===== config.mk =====
export PLATFORM = ihp-sg13g2
export DESIGN_NAME = noc_router_rr
export DESIGN_NICKNAME = d
export VERILOG_FILES = /design/src/rtl/noc_pkg.sv /design/src/rtl/router_fifo.sv /design/src/rtl/noc_router_rr.sv
export SDC_FILE = /design/constraint.sdc
export NUM_CORES = 1
export LEC_CHECK = 0
export BUFFER_PORTS_ARGS = -buffer_cell sg13g2_buf_4
export CORE_MARGIN = 22
export CORE_UTILIZATION = 47
export CTS_BUF_LIST = sg13g2_buf_4
export DETAILED_ROUTE_END_ITERATION = 16
export PLACE_DENSITY = 0.67
export SLEW_MARGIN = 20
export SYNTH_ARGS = -nofsm -noshare
export SYNTH_HDL_FRONTEND = slang
export SYNTH_SLANG_ARGS = --single-unit

===== constraint.sdc =====
create_clock -name clk -period 1.9 [get_ports clk]
set_input_delay 0.285 -clock clk [delete_from_list [all_inputs] [get_ports clk]]
set_output_delay 0.285 -clock clk [all_outputs]
set_load 0.03 [all_outputs]

===== src/rtl/noc_pkg.sv =====
// Shared helpers for the round-robin NoC router: header slicing and
// round-robin index stepping.
package noc_pkg;

    // Width of the destination field needed to name NPORT channels.
    function automatic int calc_pw(input int nport);
        return (nport <= 2) ? 1 : $clog2(nport);
    endfunction

    // The destination field sits in the topmost bits of the flit.
    function automatic int dest_msb(input int wd);
        return wd - 1;
    endfunction

    // Next index in a wrapping 0..n-1 priority ring.
    function automatic int rr_next(input int cur, input int n);
        return (cur + 1 >= n) ? 0 : cur + 1;
    endfunction

endpackage


===== src/rtl/router_fifo.sv =====
// Per-input synchronous FIFO: registered count drives full/empty and the
// head entry is visible combinationally.
module router_fifo #(
    parameter  int WD    = 40,
    parameter  int DEPTH = 4,
    localparam int AW    = (DEPTH > 1) ? $clog2(DEPTH) : 1
) (
    input  logic          clk,
    input  logic          rst_n,
    input  logic          wr_en,
    input  logic [WD-1:0] wr_data,
    input  logic          rd_en,
    output logic [WD-1:0] head,
    output logic          full,
    output logic          empty
);

    logic [WD-1:0] mem [DEPTH];
    logic [AW-1:0] wr_ptr;
    logic [AW-1:0] rd_ptr;
    logic [AW:0]   count;
    logic          push;
    logic          pop;

    assign full  = (count == (AW+1)'(DEPTH));
    assign empty = (count == '0);
    assign head  = mem[rd_ptr];

    // A write that arrives while full is dropped even if a pop frees a slot
    // on the same edge.
    assign push = wr_en && !full;
    assign pop  = rd_en && !empty;

    always_ff @(posedge clk or negedge rst_n) begin
        if (!rst_n) begin
            wr_ptr <= '0;
            rd_ptr <= '0;
            count  <= '0;
        end else begin
            if (push) wr_ptr <= wr_ptr + 1'b1;
            if (pop)  rd_ptr <= rd_ptr + 1'b1;
            case ({push, pop})
                2'b10:   count <= count + 1'b1;
                2'b01:   count <= count - 1'b1;
                default: count <= count;
            endcase
        end
    end

    always_ff @(posedge clk) begin
        if (push) mem[wr_ptr] <= wr_data;
    end

endmodule


===== src/rtl/noc_router_rr.sv =====
// NPORT x NPORT single-flit router: input FIFOs, per-output round-robin
// arbitration with downstream backpressure, and illegal-destination drops.
module noc_router_rr
    import noc_pkg::*;
#(
    parameter int WD    = 40,
    parameter int NPORT = 3,
    parameter int DEPTH = 4,
    parameter int PW    = calc_pw(NPORT)
) (
    input  logic                clk,
    input  logic                rst_n,
    input  logic [NPORT-1:0]    in_wr_en,
    input  logic [NPORT*WD-1:0] in_data,
    output logic [NPORT-1:0]    in_full,
    output logic [NPORT-1:0]    out_wr_en,
    output logic [NPORT*WD-1:0] out_data,
    input  logic [NPORT-1:0]    out_next_full,
    output logic [NPORT-1:0]    drop_err
);

    localparam int DEST_MSB = dest_msb(WD);

    logic [WD-1:0]    head     [NPORT];
    logic [PW-1:0]    dest     [NPORT];
    logic [NPORT-1:0] empty;
    logic [NPORT-1:0] legal;
    logic [NPORT-1:0] drop_now;
    logic [NPORT-1:0] pop;

    logic [NPORT-1:0] req      [NPORT];
    logic [NPORT-1:0] grant    [NPORT];
    logic [NPORT-1:0] gnt_any;
    logic [PW-1:0]    gnt_idx  [NPORT];
    logic [PW-1:0]    ptr      [NPORT];

    for (genvar i = 0; i < NPORT; i++) begin : g_in
        router_fifo #(
            .WD    (WD),
            .DEPTH (DEPTH)
        ) u_fifo (
            .clk     (clk),
            .rst_n   (rst_n),
            .wr_en   (in_wr_en[i]),
            .wr_data (in_data[i*WD +: WD]),
            .rd_en   (pop[i]),
            .head    (head[i]),
            .full    (in_full[i]),
            .empty   (empty[i])
        );

        assign dest[i]     = head[i][DEST_MSB -: PW];
        assign legal[i]    = (int'(dest[i]) < NPORT);
        assign drop_now[i] = !empty[i] && !legal[i];
    end

    // Each input has one head, so it requests at most one output per cycle.
    for (genvar j = 0; j < NPORT; j++) begin : g_req
        for (genvar i = 0; i < NPORT; i++) begin : g_src
            assign req[j][i] = !empty[i] && legal[i] && (int'(dest[i]) == j);
        end
    end

    // Search starts just after the last winner and wraps around the ring.
    always_comb begin
        logic [PW-1:0] idx;
        for (int j = 0; j < NPORT; j++) begin
            grant[j]   = '0;
            gnt_any[j] = 1'b0;
            gnt_idx[j] = '0;
            idx        = PW'(rr_next(int'(ptr[j]), NPORT));
            for (int k = 0; k < NPORT; k++) begin
                if (!out_next_full[j] && !gnt_any[j] && req[j][idx]) begin
                    grant[j][idx] = 1'b1;
                    gnt_any[j]    = 1'b1;
                    gnt_idx[j]    = idx;
                end
                idx = PW'(rr_next(int'(idx), NPORT));
            end
        end
    end

    always_comb begin
        pop = drop_now;
        for (int j = 0; j < NPORT; j++) begin
            pop = pop | grant[j];
        end
    end

    always_ff @(posedge clk or negedge rst_n) begin
        if (!rst_n) begin
            for (int j = 0; j < NPORT; j++) begin
                ptr[j] <= PW'(NPORT - 1);
            end
            out_wr_en <= '0;
            out_data  <= '0;
            drop_err  <= '0;
        end else begin
            drop_err <= drop_now;
            for (int j = 0; j < NPORT; j++) begin
                out_wr_en[j] <= gnt_any[j];
                if (gnt_any[j]) begin
                    ptr[j]                <= gnt_idx[j];
                    out_data[j*WD +: WD]  <= head[gnt_idx[j]];
                end
            end
        end
    end

endmodule


### Word-level counts from Yosys, hierarchy flattened

Memory sizes are Yosys's and may differ from the RTL's.
Index checks and enable logic that the tools add are counted.

| operators by class | value |
|---|---|
| add/sub/neg operators | 21 |
| eq/ne operators | 15 |
| bitwise logic cells | 12 |
| reductions and logical operators | 72 |
| order comparisons | 33 |
| mux-type cells | 90 |

Operators with widths:

| kind | number |
|---|---|
| $bmux 40 s2 | 3 |
| $mux 40 | 6 |
| $logic_and 1x1->1 | 45 |
| $mux 2 | 18 |
| $mux 1 | 33 |
| $add 2x1->3 const B | 9 |
| $ge 3x2->1 const B | 9 |
| $lt 2x3->1 const B | 9 |
| $mux 3 | 9 |
| $or 3x3->3 | 9 |
| $bmux 1 s2 | 9 |
| $demux 1 s2 | 9 |
| $eq 2x2->1 const B | 9 |
| $ge 2x1->1 const B | 9 |
| $logic_not 1->1 | 18 |
| $pmux 3 s2 | 3 |
| $add 2x1->2 const B | 6 |
| $add 3x1->3 const B | 3 |
| $eq 3x3->1 const B | 3 |
| $ge 3x3->1 const B | 3 |
| $logic_not 3->1 | 3 |
| $not 2->3 | 3 |
| $sub 3x1->3 const B | 3 |
| $eq 2x1->1 const B | 3 |
| 3 further kinds | 9 |

| storage, ports and cells | value |
|---|---|
| logic and storage cells | 263 |
| memories kept | 3 |
| memory bits (writable) | 480 |
| register bits after elaboration | 153 |

Memories:

| name | words | bits a word | rd ports | clocked after Yosys merged registers in | wr ports | RTL line | RTL |
|---|---|---|---|---|---|---|---|
| g_in[0].u_fifo.mem | 4 | 40 | 1 | 0 | 1 | router_fifo.sv:18 | `logic [WD-1:0] mem [DEPTH];` |
| g_in[1].u_fifo.mem | 4 | 40 | 1 | 0 | 1 | router_fifo.sv:18 |  |
| g_in[2].u_fifo.mem | 4 | 40 | 1 | 0 | 1 | router_fifo.sv:18 |  |

### Longest topological paths before layout

Gate-level depths: netlist of run 1.

| logic depth | value |
|---|---|
| word-level depth | 22 |
| depth in mapped cells | 14 |
| mapped depth without buffers | 8 |

### Cells and area by module

A second synthesis of run 1 with hierarchy kept.

| unflattened totals | value |
|---|---|
| cell total of the unflattened synthesis | 2211 |
| area, all modules | 55232.6 um2 |

Modules (own cells, without submodules):

| module | cells each | times used | area an instance (um2) |
|---|---|---|---|
| router_fifo | 442 | 3 | 13969.1 |
| noc_router_rr | 885 | 1 | 13325.4 |

### Least setup slack after synthesis of run 1

OpenSTA, ideal clock, no wires.

| path | value |
|---|---|
| path type | register -> register |
| start point | register g_in[1].u_fifo.rd_ptr[1] |
| end point | register g_in[2].u_fifo.count[1] |
| stages on the path, launching flop included | 12 |
| arrival time | 1.520 ns |
| path slack | 0.258 ns |
| buffers on the path | 3 |
| setup time | 0.122 ns |
| path through | dfrbpq_1 buf_16 mux2_2 nand3b_1 a21o_1 a21o_1 and2_1 buf_2 or4_1 buf_4 mux2_1 mux2_1 |

| between the ends | value |
|---|---|
| longest elaborated chain between the ends | 22 |

Ends and longest elaborated chain:

| item | RTL line | RTL |
|---|---|---|
| from (decl) | router_fifo.sv:20 | `logic [AW-1:0] rd_ptr;` |
| from (signal assigned) | router_fifo.sv:41 | `if (pop) rd_ptr <= rd_ptr + 1'b1;` |
| $mem_v2 4x40 * | n/a |  |
| $lt 2x2->1 | noc_router_rr.sv:53 | `assign legal[i] = (int'(dest[i]) < NPORT);` |
| $logic_and 1x1->1 (2 in series) | noc_router_rr.sv:60 | `assign req[j][i] = !empty[i] && legal[i] && (int'(dest[i]) == j);` |
| $bmux 1 s2 | noc_router_rr.sv:73 | `if (!out_next_full[j] && !gnt_any[j] && req[j][idx]) begin` |
| $mux 1 (not written as such) | noc_router_rr.sv:73 |  |
| $logic_and 1x1->1 | noc_router_rr.sv:73 |  |
| $mux 1 | noc_router_rr.sv:73 |  |
| $logic_not 1->1 | noc_router_rr.sv:73 |  |
| (+3 left out) | n/a |  |
| $logic_not 1->1 | noc_router_rr.sv:73 |  |
| $logic_and 1x1->1 (2 in series) | noc_router_rr.sv:73 |  |
| $mux 3 | noc_router_rr.sv:73 |  |
| $or 3x3->3 (2 in series) | noc_router_rr.sv:86 | `pop = pop \| grant[j];` |
| $or 3x3->3 * | noc_router_rr.sv:86 |  |
| $logic_and 1x1->1 * | router_fifo.sv:32 | `assign pop = rd_en && !empty;` |
| $eq 2x1->1 or $eq 2x2->1 (tied branches) | router_fifo.sv:42 | `case ({push, pop})` |
| $pmux 3 s2 or $reduce_bool 2->1 (tied branches) | n/a |  |
| to (signal assigned) | router_fifo.sv:43 | `2'b10: count <= count + 1'b1;` |
| to (signal assigned) | router_fifo.sv:44 | `2'b01: count <= count - 1'b1;` |
| to (signal assigned) | router_fifo.sv:45 | `default: count <= count;` |
| to (decl) | router_fifo.sv:21 | `logic [AW:0] count;` |

Every way passes the cells marked *; elsewhere a longest branch is shown, timed or not. The select of a mux whose other input is x is not followed.
A chain may end at the register's enable or synchronous reset.

### Worst setup path in the final report of run 1

| path | value |
|---|---|
| start point | register g_in[1].u_fifo.rd_ptr[1] |
| end point | register out_data[88] |

| between the ends | value |
|---|---|
| longest elaborated chain between the ends | 20 |

Ends and longest elaborated chain:

| item | RTL line | RTL |
|---|---|---|
| $mem_v2 4x40 * | n/a |  |
| $lt 2x2->1 | noc_router_rr.sv:53 |  |
| $logic_and 1x1->1 (2 in series) | noc_router_rr.sv:60 |  |
| $bmux 1 s2 | noc_router_rr.sv:73 |  |
| $mux 1 (not written as such) | noc_router_rr.sv:73 |  |
| $logic_and 1x1->1 | noc_router_rr.sv:73 |  |
| $mux 1 | noc_router_rr.sv:73 |  |
| $logic_not 1->1 | noc_router_rr.sv:73 |  |
| $logic_and 1x1->1 (2 in series) | noc_router_rr.sv:73 |  |
| $mux 1 | noc_router_rr.sv:73 |  |
| $logic_not 1->1 | noc_router_rr.sv:73 |  |
| $logic_and 1x1->1 (2 in series) | noc_router_rr.sv:73 |  |
| $mux 2 | noc_router_rr.sv:73 |  |
| $not 2->3 (not written as such) | noc_router_rr.sv:104 | `out_data[j*WD +: WD] <= head[gnt_idx[j]];` |
| $bmux 40 s2 | noc_router_rr.sv:104 |  |
| $mux 40 (not written as such) (2 in series) | noc_router_rr.sv:104 |  |
| to (signal, indexed assignment) | noc_router_rr.sv:104 |  |
| to (decl) | noc_router_rr.sv:17 | `output logic [NPORT*WD-1:0] out_data,` |

Marked as above.

==> results of run 1 <==
-- layer usage --
| layer | up-vias | part of all wire, % |
|---|---|---|
| Metal4 | 13 | 3.0 |
| Metal2 | 9544 | 50 |
| Metal3 | 460 | 47 |
| Metal1 | 10300 | - |
| Metal5 | - | 0.12 |
-- stage by stage --
| step | power, mW | TNS [ns] | std cells |
|---|---|---|---|
| 2_1_floorplan | 46.0 | 0 | 2676 |
| 3_3_place_gp | 53.7 | 0 | 3018 |
| 3_5_place_dp | 54.2 | 0 | 3018 |
| 4_1_cts | 60.3 | 0 | 3336 |
| 5_1_grt | 63.6 | -0.333 | 3354 |
| 6_report | 60.5 | 0 | 3354 |
-- power groups by stage --
| stage | sequential, mW | combinational, mW | clock (mW) |
|---|---|---|---|
| floorplan | 30.2 | 15.8 | 0 |
| global placement | 30.5 | 23.2 | 0 |
| detailed placement | 30.7 | 23.6 | 0 |
| CTS | 30.5 | 23.9 | 5.94 |
| global route | 30.9 | 26.1 | 6.48 |
| finish | 30.4 | 24.2 | 5.92 |
-- cell type report --
cell class | instances | area share, %
inverters | 91 | 0.758
clock inverters | 68 | 0.643
multi-input cells | 1284 | 30.6
repair buffers | 669 | 12.7
clock buffers | 129 | 2.85
tie cells | 480 | 5.29
flip-flops and latches | 633 | 47.1
-- sequential cells by signal (all words and copies together), names as in the netlist --
name                flops
drop_err                3
g_in.u_fifo.count       9
g_in.u_fifo.mem       480
g_in.u_fifo.rd_ptr      6
g_in.u_fifo.wr_ptr      6
out_data              120
out_wr_en               3
ptr                     6
-- Yosys cell counts, drive strengths merged (11+ instances only) --
master / n
dfrbpq: 633
mux2: 540
buf: 188
o21ai: 132
nor2: 122
mux4: 115
a21oi: 92
inv: 91
nand2: 56
a221oi: 42
a22oi: 42
or2: 21
nand2b: 16
nor2b: 15
nor3: 15
xnor2: 15
nand3: 14
and2: 11
-- repair_timing --
action	CTS	global route
endpoints found under the hold margin	483	2
gates resized for setup	2	35
pin swaps	0	9
setup buffers	0	16
endpoints found under the setup margin	1	106
hold buffers	121	2
-- cell families after synthesis --
logic type | synth area share [%]
muxes | 26.5
DFF | 58.0
AOI/OAI and AO/OA | 6.01
and+or+nand+nor | 4.56
buffers and inverters | 4.33
xor gates and xnor gates | 0.516
other | 0.0136
-- critical path, cell delays in order, from the launching register on --
cell,delay [ns]
dfrbpq_2,0.23
buf_1,0.09
mux2_1,0.18
nand3b_1,0.16
a21o_1,0.15
a21o_1,0.12
nand2_1,0.05
and2_1,0.14
buf_2,0.16
buf_1,0.18
a221oi_1,0.11
mux2_1,0.14
-- how the worst max path moves through the flow --
stage                                    endpoint  cells after the start
after floorplan           g_in[2].u_fifo.count[1]                     11
after global placement               out_data[16]                      9
after detailed placement             out_data[16]                      8
after CTS                           out_data[106]                      9
after global routing      g_in[1].u_fifo.count[2]                     10
final                                out_data[88]                     11
==> out/metrics.yaml, run 1 <==
drt:
  metal3WireLength_mm: 56.2
  metal2Wirelength_mm: 60.1
  vias: 20300
  wire_per_inst_um: 35.8
  dr.pass1.iters: 5
  ant_nets: 0
  via_per_inst: 6.06
  drt-total-wl_mm: 120
  drt-initial-drc-count: 1162
  drc: 0
  metal4WireLength_mm: 3.61
finish:
  antennaDiodeCount: 0
  multiInputGateArea_mm2: 0.0201
  final_common_cell: "dfrbpq_1"
  nets: 3416
  fin_util_pct: 58.0
  drive_above_1_share_pct: 16.1
  fin_area_mm2: 0.0658
  final_cell_mix: "dfrbpq_1, mux2_1, tiehi"
  regArea_mm2: 0.0310
  fillers: 5627
  syn_to_final_growth_pct: 23.1
power:
  p_sw_share_pct: 30.2
  comb_power_share_pct: 39.9
  powerDensity_mw_per_mm2: 920
  power_frac_clock_pct: 9.8
  p_leak_nw: 3440
  max-vdd-ir-drop_mv: 12.4
  power_switching_mw: 18.3
  seqPwrFrac_pct: 50.3
  p_int_mw: 42.2
worst_hold_path:
  hold_start: "in_wr_en[1]"
  whs_endpoint: "g_in[1].u_fifo.count[2]"
  hp-class: "input pin to flop"
  worstHoldPathCells: 4
logic_synthesis:
  synth_flop_cell: "dfrbpq_1"
  syn_area_per_cell_um2: 24.3
  ys_types: 36
  seq_area_frac_synth_pct: 58.0
  synth_area_leaders: "dfrbpq_1, mux2_1, mux4_1"
  ys_ff_latch: 633
  synth_top_cell_by_area: "dfrbpq_1"
  synth_top_area_share_pct: 58.0
  synth_area_mm2: 0.0534
  synthesis.instances: 2197
  ys_warn_count: 1
die:
  start_util_pct: 47.1
  rows: 89
  fp.dieArea_mm2: 0.145
  tap_cells: 0
  die_h_um: 381
  core_mm2: 0.113
  top_level_ports: 257
  fp.dieW_um: 381
timing:
  finalCriticalPeriod_ns: 1.86
  holdWs_ns: 0.0498
  final_max_slew_viol_count: 0
  fin_ws_ns: 0.0390
  max_freq_mhz: 537
  finalSetupViolCount: 0
  period_share_pct: 97.9
  relSlewSlack_pct: 82.4
  hold_viol: 0
  drv_fanout: 1
  worst_pin_slew_ns: 0.441
  fin_worst_skew_ns: 0.0374
worst_setup_path:
  r2r_start: "g_in[1].u_fifo.rd_ptr[1]"
  crit_path_start_kind: "flop"
  ff2ff_path_depth: 11
  critPathMaxFanout: 7
  rr_endpoint: "out_data[88]"
  cp-end-kind: "flop"
  worstPathArrival_ns: 2.28
  rrSetupSlack_ns: 0.04
  setup.worst_path.start: "g_in[1].u_fifo.rd_ptr[1]"
  cp.required_ns: 2.32
  crit_type: "flop to flop"
cts:
  htreeDepth: 4
  clk_pin_slew_ns: 0.05
  cts_buffers: 129
  worstSkewPairLatency_ns: 0.56
  cts_tree: "built"
  clock_path_buffers: 3
  cts-root-buf: "buf_4"
  cts.sink_count: 633
place:
  dp_hpwl_mm: 95.5
  io_buffer_count: 256
  gp_congestion: 0.554
  pre_cts_ws_ns: 0.00827
  place_area_mm2: 0.0612
grt:
  use_metal3_pct: 18.1
  antenna_found_initial: 2
  grt_overflow_total: 0
  gr-usage-all-layers_pct: 10.7
  grt_max_degree: 17
  top_usage_layer: "Metal2"
  grt_pass1_vias: 21800
  grt_util_metal4_pct: 0.293
  use_metal2_pct: 25.0
  grt_pass1_wl_mm: 175
run_status:
  violations: "fanout limit"
  status: "finished, violations left"
flow_run:
  drv_cap: 0
(Power assumes the default switching activity.)
==> run 2: changes to the inputs <==
BUFFER_PORTS_ARGS = -buffer_cell sg13g2_buf_1   (was -buffer_cell sg13g2_buf_4)
==> run 2 against run 1 <==
The flow still finishes with violations (fanout limit). Sequential power barely moved. First-iteration DRC count fell by 7.6%. Register-to-register slack barely moved. Die area did not move. Count of clock-buffer cells in the layout rose by 48. Combinational power fell by 2%. Worst setup slack improved by 0.015 ns. Cell area fell by 1.3%. Cell count rose by 1.7%. Sequential share of layout area rose by 0.64 points. Via count rose by 1.2%. Flip-flop and latch count did not move. Critical path type unchanged. Critical endpoint is now out_data[10]. Largest power group unchanged. Highest routed layer unchanged.
==> out/metrics.yaml, run 2 (synthesized netlist as in run 1, its figures left out) <==
cts:
  htreeDepth: 5  # was 4
  cts-root-buf: "buf_4"  # unchanged
  clk_pin_slew_ns: 0.05  # about the same
  worstSkewPairLatency_ns: 0.62  # was 0.56 ns
  clock_path_buffers: 4  # was 3
  cts_buffers: 163  # was 129
  cts_tree: "built"  # unchanged
  cts.sink_count: 633  # unchanged
drt:
  ant_nets: 0  # unchanged
  drt-total-wl_mm: 122  # was 120 mm
  drt-initial-drc-count: 1074  # was 1,162
  drc: 0  # unchanged
  via_per_inst: 6.03  # was 6.06
  vias: 20600  # was 20.3k
  wire_per_inst_um: 35.9  # was 35.8 µm
  dr.pass1.iters: 5  # unchanged
power:
  power.total_mw: 61.1  # was 60.5 mW
  max-vdd-ir-drop_mv: 14.0  # was 12.4 mV
  p_leak_nw: 3460  # was 3440 nW
  powerDensity_mw_per_mm2: 941  # was 920 mW/mm²
grt:
  antenna_found_initial: 1  # was 2
  grt_util_metal4_pct: 0.518  # was 0.293%
  grt_overflow_total: 0  # unchanged
  top_usage_layer: "Metal2"  # unchanged
  use_metal3_pct: 18.8  # was 18.1%
  use_metal2_pct: 24.9  # was 25.0%
  grt_pass1_vias: 22300  # was 21.8k
  grt_pass1_wl_mm: 179  # was 175 mm
  grt_max_degree: 17  # unchanged
  gr-usage-all-layers_pct: 10.9  # was 10.7%
finish:
  largest_register_ffs: 480  # unchanged
  largest-register: "g_in.u_fifo.mem"  # unchanged
  syn_to_final_growth_pct: 21.5  # was 23.1%
  antennaDiodeCount: 0  # unchanged
  nets: 3474  # was 3,416
  final_common_cell: "dfrbpq_1"  # unchanged
  fillers: 5712  # was 5,627
  drive_above_1_share_pct: 10.1  # was 16.1%
  final_cells: 3410  # was 3,354
  final_cell_mix: "dfrbpq_1, mux2_1, tiehi"  # unchanged
  top_regs: "g_in.u_fifo.mem (480), out_data (120), g_in.u_fifo.count (9)"  # unchanged
worst_setup_path:
  critPathMaxFanout: 8  # was 7
  crit_path_start_kind: "flop"  # unchanged
  worstPathArrival_ns: 2.31  # was 2.28 ns
  crit_type: "flop to flop"  # unchanged
  cp-end-kind: "flop"  # unchanged
  cp.required_ns: 2.36  # was 2.32 ns
die:
  tap_cells: 0  # unchanged
  fp.dieArea_mm2: 0.145  # unchanged
  top_level_ports: 257  # unchanged
  fp.dieW_um: 381  # unchanged
  core_mm2: 0.113  # unchanged
  die_h_um: 381  # unchanged
  rows: 89  # unchanged
  start_util_pct: 47.1  # unchanged
timing:
  fin_ws_ns: 0.0540  # was 0.0390 ns
  hold_viol: 0  # unchanged
  finalSetupViolCount: 0  # unchanged
  fin_tns_setup_ns: 0  # unchanged
  finalCriticalPeriod_ns: 1.85  # was 1.86 ns
  final_max_slew_viol_count: 0  # unchanged
  drv_fanout: 1  # unchanged
  worst_pin_slew_ns: 0.547  # was 0.441 ns
  rsz0062_at_grt: "yes"
  fin_worst_skew_ns: 0.0329  # was 0.0374 ns
  max_freq_mhz: 542  # was 537 MHz
  period_share_pct: 97.2  # was 97.9%
  relSlewSlack_pct: 78.2  # was 82.4%
place:
  pre_cts_ws_ns: 0.00520  # was 0.00827 ns
  dp.cells: 3031  # was 3,018
  dp_hpwl_mm: 96.7  # was 95.5 mm
  io_buffer_count: 256  # unchanged
  gp_congestion: 0.552  # was 0.554
run_status:
  status: "finished, violations left"  # unchanged
  violations: "fanout limit"  # unchanged
worst_hold_path:
  hp-class: "input pin to flop"  # unchanged
flow_run:
  drv_cap: 0  # unchanged
[run 2: changes by cell type in the layout (fill, tap and decap cells not counted), sizes merged]
cell,delta
buf,+72
inv,-16
[run 2: timing repair]
item                                   4_1_cts  5_1_grt
gates resized for setup                      7       45
hold buffers                               123        0
endpoints found under the hold margin      484        0
setup buffers                                0       27
pin swaps                                    0       19
setup endpoints to repair                    9      107
[run 2: worst max-delay path, cell delays in order, from the launching register on]
cell and delay (ns):
dfrbpq_2 0.25, mux2_2 0.23, nor2_2 0.08, a22oi_1 0.14, or4_1 0.26, buf_2 0.11, o21ai_1 0.08, buf_4 0.17
buf_1 0.09, buf_1 0.11, o21ai_1 0.08, o21ai_1 0.09
[run 2: layout make-up]
type	count	area, µm²	area share [%]
Sequential cell	633	31000	47.8
Timing Repair Buffer	693	6840	10.5
Multi-Input combinational cell	1284	20200	31.1
Tie cell	480	3480	5.37
Clock inverter	52	334	0.514
Clock buffer	177	2570	3.96
Inverter	91	499	0.769
[run 2: path summary, 6_finish.rpt]
| check | startpoint | cells past startpoint | endpoint | slack (ns) |
|---|---|---|---|---|
| max | g_in[1].u_fifo.rd_ptr[1] | 11 | out_data[10] | 0.05 |
| min | out_next_full[0] | 3 | out_data[37] | 0.09 |
| max reg2reg | g_in[1].u_fifo.rd_ptr[1] | 11 | out_data[10] | 0.05 |
| min reg2reg | out_data[38] | 1 | out_data[38] | 0.27 |
| max in group asynchronous | rst_n | 3 | out_data[50] | 1.20 |
| min in group asynchronous | rst_n | 2 | out_data[53] | 0.32 |
[run 2: where the power goes]
group          total [mW]  switching [mW]  internal, mW
Sequential           30.3            2.87          27.5
Combinational        23.8            12.2          11.5
Clock                6.99            3.45          3.53
[run 2: through the flow]
step                      hold slack, ns  cell area, µm²  utilization [%]
after floorplan                    0.299           56900                -
after global placement             0.262           59600             52.6
after detailed placement           0.263           59600             52.6
after CTS                         0.0375           64500             56.9
after global routing              0.0185           64900             57.3
final                             0.0920           64900             57.3
[run 2: layer usage]
layer,wire [µm],vias to the layer above,share of wire [%]
Metal1,-,10400,-
Metal2,60400,9670,49
Metal3,58300,447,48
Metal4,3580,8,2.9
Metal5,76,-,0.062
==> run 3: changes to the inputs <==
--- a/config.mk
+++ b/config.mk
@@ -13,2 +13,3 @@
 export PLACE_DENSITY = 0.67
+export SETUP_SLACK_MARGIN = 0.3
 export SLEW_MARGIN = 20
==> constraint.sdc (replaced) <==
create_clock -name clk -period 1.9 [get_ports clk]
set_input_delay 0.095 -clock clk [delete_from_list [all_inputs] [get_ports clk]]
set_output_delay 0.095 -clock clk [all_outputs]
set_load 0.03 [all_outputs]
==> run 3 against run 2 <==
The flow still finishes with violations (fanout limit). Combinational power is 14% higher. Core utilization up 1.7 points. Clock power is 15% lower. Flip-flop and latch count unchanged. Critical path depth increased by 1. Cell count grew 0.70%. Critical endpoint is now g_in[1].u_fifo.count[1]. Largest cell class unchanged. Largest power group unchanged. Highest routed layer unchanged.
==> out/metrics.yaml, run 3 (synthesized netlist as in run 1, its figures left out) <==
timing:
  relSlewSlack_pct: 85.3  # was 78.2%
  max_freq_mhz: 532  # was 542 MHz
  drv_fanout: 1  # unchanged
  fin_worst_skew_ns: 0.0198  # was 0.0329 ns
  hold_viol: 0  # unchanged
  finalCriticalPeriod_ns: 1.88  # was 1.85 ns
  period_share_pct: 98.9  # was 97.2%
  rsz0062_at_grt: "yes"  # unchanged
  worst_pin_slew_ns: 0.370  # was 0.547 ns
  finalSetupViolCount: 0  # unchanged
  final_max_slew_viol_count: 0  # unchanged
finish:
  largest-register: "g_in.u_fifo.mem"  # unchanged
  final_cells: 3434  # was 3,410
  drive_above_1_share_pct: 13.5  # was 10.1%
  top_regs: "g_in.u_fifo.mem (480), out_data (120), g_in.u_fifo.count (9)"  # unchanged
  largest_register_ffs: 480  # unchanged
  syn_to_final_growth_pct: 25.0  # was 21.5%
  final_cell_mix: "dfrbpq_1, mux2_1, tiehi"  # unchanged
  nets: 3493  # was 3,474
  final_common_cell: "dfrbpq_1"  # unchanged
  antennaDiodeCount: 0  # unchanged
  fillers: 5556  # was 5,712
drt:
  metal4WireLength_mm: 4.07  # was 3.58 mm
  drt-initial-drc-count: 1229  # was 1,074
  metal3WireLength_mm: 57.4  # was 58.3 mm
  top_layer: "Metal5"  # unchanged
  ant_nets: 0  # unchanged
  via_per_inst: 6.07  # was 6.03
  wire_per_inst_um: 36.0  # was 35.9 µm
  drt-total-wl_mm: 124  # was 122 mm
  dr.pass1.iters: 7  # was 5
  metal2Wirelength_mm: 62.2  # was 60.4 mm
  drc: 0  # unchanged
  vias: 20900  # was 20.6k
worst_setup_path:
  cp-end-kind: "flop"  # unchanged
  cp.required_ns: 2.31  # was 2.36 ns
  worstPathArrival_ns: 2.29  # was 2.31 ns
  ff2ff_path_depth: 12  # was 11
  critPathMostFrequentCell: "buf_1"  # was o21ai_1
  cp_num_buf_inv: 4  # unchanged
  cp.depth: 12  # was 11
  crit_type: "flop to flop"  # unchanged
  crit_slowest_cell: "dfrbpq_2"  # was or4_1
  critPathMaxFanout: 7  # was 8
  crit_chain: "buf_1 -> mux2_2 -> nor2b_2 -> a22oi_1 -> buf_2 -> buf_1 -> buf_1 -> or4_1 -> and4_2 -> nor3_1 -> a21o_1 -> a21oi_1"  # was mux2_2 -> nor2_2 -> a22oi_1 -> or4_1 -> buf_2 -> o21ai_1 -> buf_4 -> buf_1 -> buf_1 -> o21ai_1 -> o21ai_1
  crit_path_start_kind: "flop"  # unchanged
  crit_path_max_incr_delay_ns: 0.23  # was 0.26 ns
  crit_family: "simple AND/OR/NAND/NOR gates"  # was buffers and inverters
cts:
  worstSkewPairLatency_ns: 0.54  # was 0.62 ns
  cts.sink_count: 633  # unchanged
  clock_path_buffers: 3  # was 4
  cts_buffers: 129  # was 163
  cts-root-buf: "buf_4"  # unchanged
  htreeDepth: 4  # was 5
  cts_tree: "built"  # unchanged
  clk_pin_slew_ns: 0.05  # about the same
die:
  fp.dieW_um: 381  # unchanged
  die_h_um: 381  # unchanged
  start_util_pct: 47.1  # unchanged
  tap_cells: 0  # unchanged
  fp.dieArea_mm2: 0.145  # unchanged
  rows: 89  # unchanged
  core_mm2: 0.113  # unchanged
  top_level_ports: 257  # unchanged
power:
  powerDensity_mw_per_mm2: 949  # was 941 mW/mm²
  power.total_mw: 63.4  # was 61.1 mW
  p_leak_nw: 3400  # was 3460 nW
  max-vdd-ir-drop_mv: 26.2  # was 14.0 mV
run_status:
  violations: "fanout limit"  # unchanged
  status: "finished, violations left"  # unchanged
place:
  gp_congestion: 0.544  # was 0.552
  dp.cells: 3021  # was 3,031
  dp_hpwl_mm: 96.1  # was 96.7 mm
  io_buffer_count: 256  # unchanged
worst_hold_path:
  worstHoldPathCells: 3  # unchanged
  hp-class: "input pin to flop"  # unchanged
grt:
  grt_pass1_wl_mm: 177  # was 179 mm
  antenna_found_initial: 1  # unchanged
  gr-usage-all-layers_pct: 10.9  # about the same
  grt_pass1_vias: 22000  # was 22.3k
  grt_max_degree: 17  # unchanged
  grt_overflow_total: 0  # unchanged
flow_run:
  drv_cap: 0  # unchanged
-- run 3: cell types whose count changed in the layout (fill, tap and decap cells not counted), moves of 31 or more --
cell,before,now
nor2_1,117,78
a21oi_2,1,39
nor2_2,5,44
buf_4,201,170
buf_8,23,55
a21oi_1,91,53
-- run 3: report_power, final --
part	internal (mW)	switching, mW
Combinational	13.9	13.4
Sequential	27.5	2.79
Clock	2.63	3.31
-- run 3: what timing repair did --
item | in CTS | in global routing
cloned | 0 | 0
endpoints found under the hold margin | 502 | 1
endpoints found under the setup margin | 306 | 316
gates resized for setup | 200 | 152
pin swaps | 46 | 93
setup buffers | 56 | 30
hold buffers | 126 | 1
-- run 3: worst paths after layout --
kind / startpoint / endpoint / slack (ns)
worst max-delay path: g_in[1].u_fifo.rd_ptr[1] / g_in[1].u_fifo.count[1] / 0.02
worst min-delay path: in_data[13] / g_in[0].u_fifo.mem[2][13] / 0.16
worst max register to register: g_in[1].u_fifo.rd_ptr[1] / g_in[1].u_fifo.count[1] / 0.02
worst min register to register: out_data[39] / out_data[39] / 0.28
max in group asynchronous: rst_n / out_data[6] / 0.67
min in group asynchronous: rst_n / out_wr_en[0] / 0.42
-- run 3: stage by stage --
step | TNS [ns] | setup slack (ns) | utilization [%] | hold WS (ns) | instance area, µm²
finish | 0 | 0.0211 | 58.9 | 0.162 | 66800
floorplan | 0 | 0.299 | - | 0.192 | 56900
global route | -0.0264 | -0.0163 | 58.9 | 0.0612 | 66800
CTS | 0 | 0.162 | 57.7 | 0.0240 | 65400
global placement | 0 | 0.121 | 52.4 | 0.263 | 59400
detailed placement | 0 | 0.0613 | 52.4 | 0.267 | 59400
-- run 3: worst register-to-register path, stage by stage (launching register included) --
cell	delay, ns
dfrbpq_2	0.23
buf_1	0.09
mux2_2	0.20
nor2b_2	0.07
a22oi_1	0.16
buf_2	0.13
buf_1	0.07
buf_1	0.07
or4_1	0.22
and4_2	0.17
nor3_1	0.15
a21o_1	0.12
a21oi_1	0.06
-- run 3: layout make-up --
type	count	area [µm²]	area share (%)
Sequential cell	633	31000	46.4
Multi-Input combinational cell	1284	20500	30.7
Timing Repair Buffer	746	8960	13.4
Tie cell	480	3480	5.21
Clock buffer	129	1870	2.80
Inverter	91	503	0.752
Clock inverter	71	435	0.652
-- run 3: routing by layer --
metal   GRT usage, %  up-vias
Metal1             -    10500
Metal3          18.4      599
Metal2          25.5     9763
Metal5             0        -
Metal4         0.331       14
